==> src/rtl/dff_pipeline.sv <==
`default_nettype none
// ============================================================================
// Module   : dff_pipeline
// Summary  : DEPTH-stage, WIDTH-bit register delay line. Each stage has a
//            valid bit. The block provides a global stall (EN), a synchronous
//            flush and a registered occupancy counter.
// Options  : Define PIPE_PARITY_EN to add a per-stage even-parity bit and the
//            PAR_OUT port.
// Revision : 1.0 - initial release
// ============================================================================
module dff_pipeline #(
  parameter  int WIDTH = 8,
  parameter  int DEPTH = 4,
  localparam int OCC_W = $clog2(DEPTH + 1)
) (
  input  logic             CLK,
  input  logic             RST,
  input  logic [WIDTH-1:0] D,
  input  logic             VALID_IN,
  input  logic             EN,
  input  logic             FLUSH,
  output logic [WIDTH-1:0] Q,
  output logic             VALID_OUT,
`ifdef PIPE_PARITY_EN
  output logic             PAR_OUT,
`endif
  output logic [OCC_W-1:0] OCCUPANCY
);

  // A zero-length pipeline has no last stage to drive Q from.
  generate
    if (DEPTH < 1) begin : g_bad_depth
      $error("dff_pipeline: DEPTH must be >= 1");
    end
  endgenerate

  logic [WIDTH-1:0] data_q [DEPTH];
  logic [WIDTH-1:0] data_d [DEPTH];
  logic [DEPTH-1:0] valid_q;
  logic [DEPTH-1:0] valid_d;
  logic [OCC_W-1:0] occ_q;
  logic [OCC_W-1:0] occ_d;
`ifdef PIPE_PARITY_EN
  logic [DEPTH-1:0] par_q;
  logic [DEPTH-1:0] par_d;
`endif

  // Next-state logic: flush beats enable, and enable beats hold. Bubbles enter as zero data.
  always_comb begin
    data_d  = data_q;
    valid_d = valid_q;
    occ_d   = occ_q;
`ifdef PIPE_PARITY_EN
    par_d   = par_q;
`endif
    if (FLUSH) begin
      for (int i = 0; i < DEPTH; i++) begin
        data_d[i] = '0;
      end
      valid_d = '0;
      occ_d   = '0;
`ifdef PIPE_PARITY_EN
      par_d   = '0;
`endif
    end else if (EN) begin
      data_d[0]  = VALID_IN ? D : '0;
      valid_d[0] = VALID_IN;
`ifdef PIPE_PARITY_EN
      par_d[0]   = VALID_IN & (^D);
`endif
      for (int i = 1; i < DEPTH; i++) begin
        data_d[i]  = data_q[i-1];
        valid_d[i] = valid_q[i-1];
`ifdef PIPE_PARITY_EN
        par_d[i]   = par_q[i-1];
`endif
      end
      // The counter cannot wrap. A word can only leave when occ_q >= 1, and a
      // word cannot enter a full pipe unless another word leaves at the same time.
      occ_d = occ_q + OCC_W'(VALID_IN) - OCC_W'(valid_q[DEPTH-1]);
    end
  end

  // Stage registers and the occupancy counter, cleared asynchronously.
  always_ff @(posedge CLK or posedge RST) begin
    if (RST) begin
      for (int i = 0; i < DEPTH; i++) begin
        data_q[i] <= '0;
      end
      valid_q <= '0;
      occ_q   <= '0;
`ifdef PIPE_PARITY_EN
      par_q   <= '0;
`endif
    end else begin
      for (int i = 0; i < DEPTH; i++) begin
        data_q[i] <= data_d[i];
      end
      valid_q <= valid_d;
      occ_q   <= occ_d;
`ifdef PIPE_PARITY_EN
      par_q   <= par_d;
`endif
    end
  end

  assign Q         = data_q[DEPTH-1];
  assign VALID_OUT = valid_q[DEPTH-1];
  assign OCCUPANCY = occ_q;
`ifdef PIPE_PARITY_EN
  assign PAR_OUT   = par_q[DEPTH-1];
`endif

endmodule
`default_nettype wire
==> config.mk <==
export PLATFORM = ihp-sg13g2
export DESIGN_NAME = dff_pipeline
export DESIGN_NICKNAME = d
export VERILOG_FILES = /design/src/rtl/dff_pipeline.sv
export SDC_FILE = /design/constraint.sdc
export NUM_CORES = 1
export LEC_CHECK = 0
export ABC_AREA = 1
export ABC_CLOCK_PERIOD_IN_PS = 2200
export BUFFER_PORTS_ARGS = -buffer_cell sg13g2_buf_4
export CORE_ASPECT_RATIO = 0.9
export CORE_MARGIN = 20
export CORE_UTILIZATION = 30
export DETAILED_ROUTE_END_ITERATION = 10
export GPL_TIMING_DRIVEN = 0
export SYNTH_ARGS = -nofsm -noshare
export SYNTH_HDL_FRONTEND = slang
export SYNTH_SLANG_ARGS = --single-unit
==> constraint.sdc <==
create_clock -name CLK -period 2.2 [get_ports CLK]
set_input_delay 0.11 -clock CLK [delete_from_list [all_inputs] [get_ports CLK]]
set_output_delay 0.11 -clock CLK [all_outputs]
set_load 0.03 [all_outputs]
==> impl_metrics.csv <==
group,metric,value,unit
cells_and_area,design_area,3640,sq um
global_route,grt_util_all_layers,3.57,%
timing,setup_violations,0,
synth,synthTopCellsByArea,"dfrbpq_1 63%, o21ai_1 11%, nand2_1 10%",
clocking,cts_max_level,3,
global_route,grt_overflow,0,
detailed_routing,viasPerCell,5.11,
detailed_routing,wire_per_inst,19.5,microns
worst_setup_path,cp_cell_sequence,"buf_4, nor2_2, inv_1, buf_4, buf_1, buf_2, buf_1, o21ai_1",
clocking,post-cts-setup-buffers,0,
worst_setup_path,critPathMaxStageDelay,0.19,ns
clocking,clkTransAtPathRegs,0.04,ns
global_route,grt_pass1_vias,1317,
placement,port_buffers,24,
power,ir_drop,2.47,mV
detailed_routing,drc,0,
status,status,"completed",
synth,yosysSeqAreaShare,62.6,%
worst_setup_path,cp_slowest_cell,"buf_1",
synth,syn-num-nets,202,
floorplan,start_util,31.7,%
timing,fmax,1.15,GHz
clocking,cts_hold_buf,0,
power,share_seq_of_total_power,71.0,%
clocking,cts_tree,"done",
min_path,hold_class,"input port to flip-flop",
detailed_routing,vias,1211,
floorplan,boundaryPins,25,
synth,synth_seq_cells,39,
placement,dp_cells,227,
cells_and_area,diodes,0,
timing,drv_slew,0,
cells_and_area,syn2layout_area_growth,19.2,%
floorplan,num_tap_cells,0,
detailed_routing,wl,4.61,mm
global_route,grt_first_pass_wirelength,7.56,mm
global_route,grt_max_degree,9,
synth,synthDistinctLibCells,16,
worst_setup_path,critical_path_buf_inv_count,6,
placement,hpwl,3.46,mm
clocking,clock_latency,0.23,ns
detailed_routing,first_iter_violations,44,
worst_setup_path,crit_fanout,8,
synth,synth_top_cell_by_area,"dfrbpq_1",
synth,netlist_top_cells_count,"42 x inv_1, 42 x nand2_1, 39 x dfrbpq_1",
cells_and_area,final_cells,237,
power,clockPowerShare,21.3,%
worst_setup_path,crit_type,"input port to flip-flop",
global_route,antenna_found_initial,0,
timing,slew_headroom,91.2,%
timing,period_share,39.5,%
floorplan,fp.dieW,146,microns
detailed_routing,ant_nets,0,
clocking,numCtsBuffers,9,
floorplan,core,9620,sq um
flow_run,drv_cap,0,
timing,fin_crit,0.868,ns
power,combPwrFrac,7.7,%
power,leakage,388,nW
detailed_routing,drt-pass1-iter-count,4,
synth,ys.flop_type,"dfrbpq_1",
synth,synth_area,3050,sq um
synth,syn_area_per_cell,16.1,sq um
timing,skew,0.00410,ns
synth,syn_inst,189,
power,power_switching,0.227,mW
floorplan,dieArea,19800,sq um
power,intPower,1.20,mW
worst_setup_path,ff2ff_setup_slack,1.34,ns
worst_setup_path,arrival,0.97,ns
placement,gp_congestion,0.485,
placement,placed_cell_area,3500,sq um
clocking,cts_resized,0,
power,power.density,391,nW/um^2
timing,tightest_slew,0.221,ns
cells_and_area,drive_gt1_share,16.5,%
timing,hold_violations,0,
worst_setup_path,cp-start-kind,"input port",
worst_setup_path,cp_top_family,"buffers and inverters",
clocking,cts_buffer_depth,2,
clocking,clock_sinks,39,
power,switching_share,16.0,%
timing,tns,0,ns
floorplan,fp.dieH,136,microns
floorplan,placementRows,24,
timing,drv_fanout,0,
worst_setup_path,worstPathRequired,2.31,ns
clocking,cts_root_buffer,"buf_4",
timing,rsz0062_at_grt,"no",
cells_and_area,nNetsFinal,251,
worst_setup_path,setup.worst_path.end_class,"flip-flop",
power,power,1.42,mW
synth,synth_top_area_share,62.6,%
synth,yosys_warnings,1,
## through the flow
stage	util, %	setup slack, ns	hold slack [ns]
2_1_floorplan	-	1.20	0.220
3_3_place_gp	35.3	0.887	0.272
3_5_place_dp	36.4	1.09	0.276
4_1_cts	37.8	1.33	0.0459
5_1_grt	37.8	1.24	0.0365
6_report	37.8	1.33	0.0542
## state kept, by name, indices dropped and copies added (netlist names)
name,flops
data_q,24
valid_q,4
OCCUPANCY,3
Q,8
## worst min-delay path, delay by kind of cell
family | cells | cell delay [ns]
simple gates | 1 | 0.04
compound gates | 1 | 0.04
buf+inv | 1 | 0.06
## routing by layer
| layer | GRT usage (%) | vias up | wire (microns) |
|---|---|---|---|
| Metal5 | 0 | - | 0 |
| Metal4 | 0 | 0 | 20 |
| Metal3 | 5.79 | 6 | 2270 |
| Metal2 | 8.91 | 511 | 2320 |
| Metal1 | - | 694 | - |
## kinds of logic after synthesis
kind of cell,after synthesis,share of synthesized area (%)
buffers and inverters,57,11.4
and+or+nand+nor,52,13.1
DFF,39,62.6
AOI/OAI and AO/OA,38,11.4
xor gates and xnor gates,3,1.43
## path summary, 6_finish.rpt
path                       cells past startpoint                      from                       end
max                                            8                     FLUSH          Q[5]$_DFFE_PP0P_
min                                            3                  VALID_IN    valid_q[0]$_DFFE_PP0P_
max reg2reg                                    8  OCCUPANCY[0]$_DFFE_PP0P_  OCCUPANCY[2]$_DFFE_PP0P_
min reg2reg                                    2    data_q[29]$_DFFE_PP0P_    data_q[21]$_DFFE_PP0P_
max in group asynchronous                      5                       RST          Q[0]$_DFFE_PP0P_
min in group asynchronous                      3                       RST    valid_q[2]$_DFFE_PP0P_
## power groups by stage
stage               Clock, mW  Sequential (mW)  Combinational, mW
floorplan                   0             1.03             0.0562
CTS                     0.313             1.01              0.113
global route            0.338             1.01              0.123
detailed placement          0             1.02              0.111
finish                  0.303             1.01              0.110
global placement            0             1.02              0.103
## cells in the final DEF (no fill, tap or decap)
cell type and n:
dfrbpq_1 39, nor2_2 2, nand2b_1 1, buf_2 2, nor2_1 1, nand3_1 4, a21o_1 1, nand2_1 42
xor2_1 1, o21ai_1 37, buf_1 26, xnor2_1 2, buf_4 34, nor3_1 1, inv_1 43, nand2_2 1
## layout make-up
type / count / area, sq um
Sequential cell: 39 / 1910
Fill cell: 624 / 5990
Inverter: 42 / 229
Buffer: 15 / 120
Multi-Input combinational cell: 93 / 791
Timing Repair Buffer: 38 / 450
Clock buffer: 9 / 131
Clock inverter: 1 / 5.44
(Power assumes the default switching activity.)
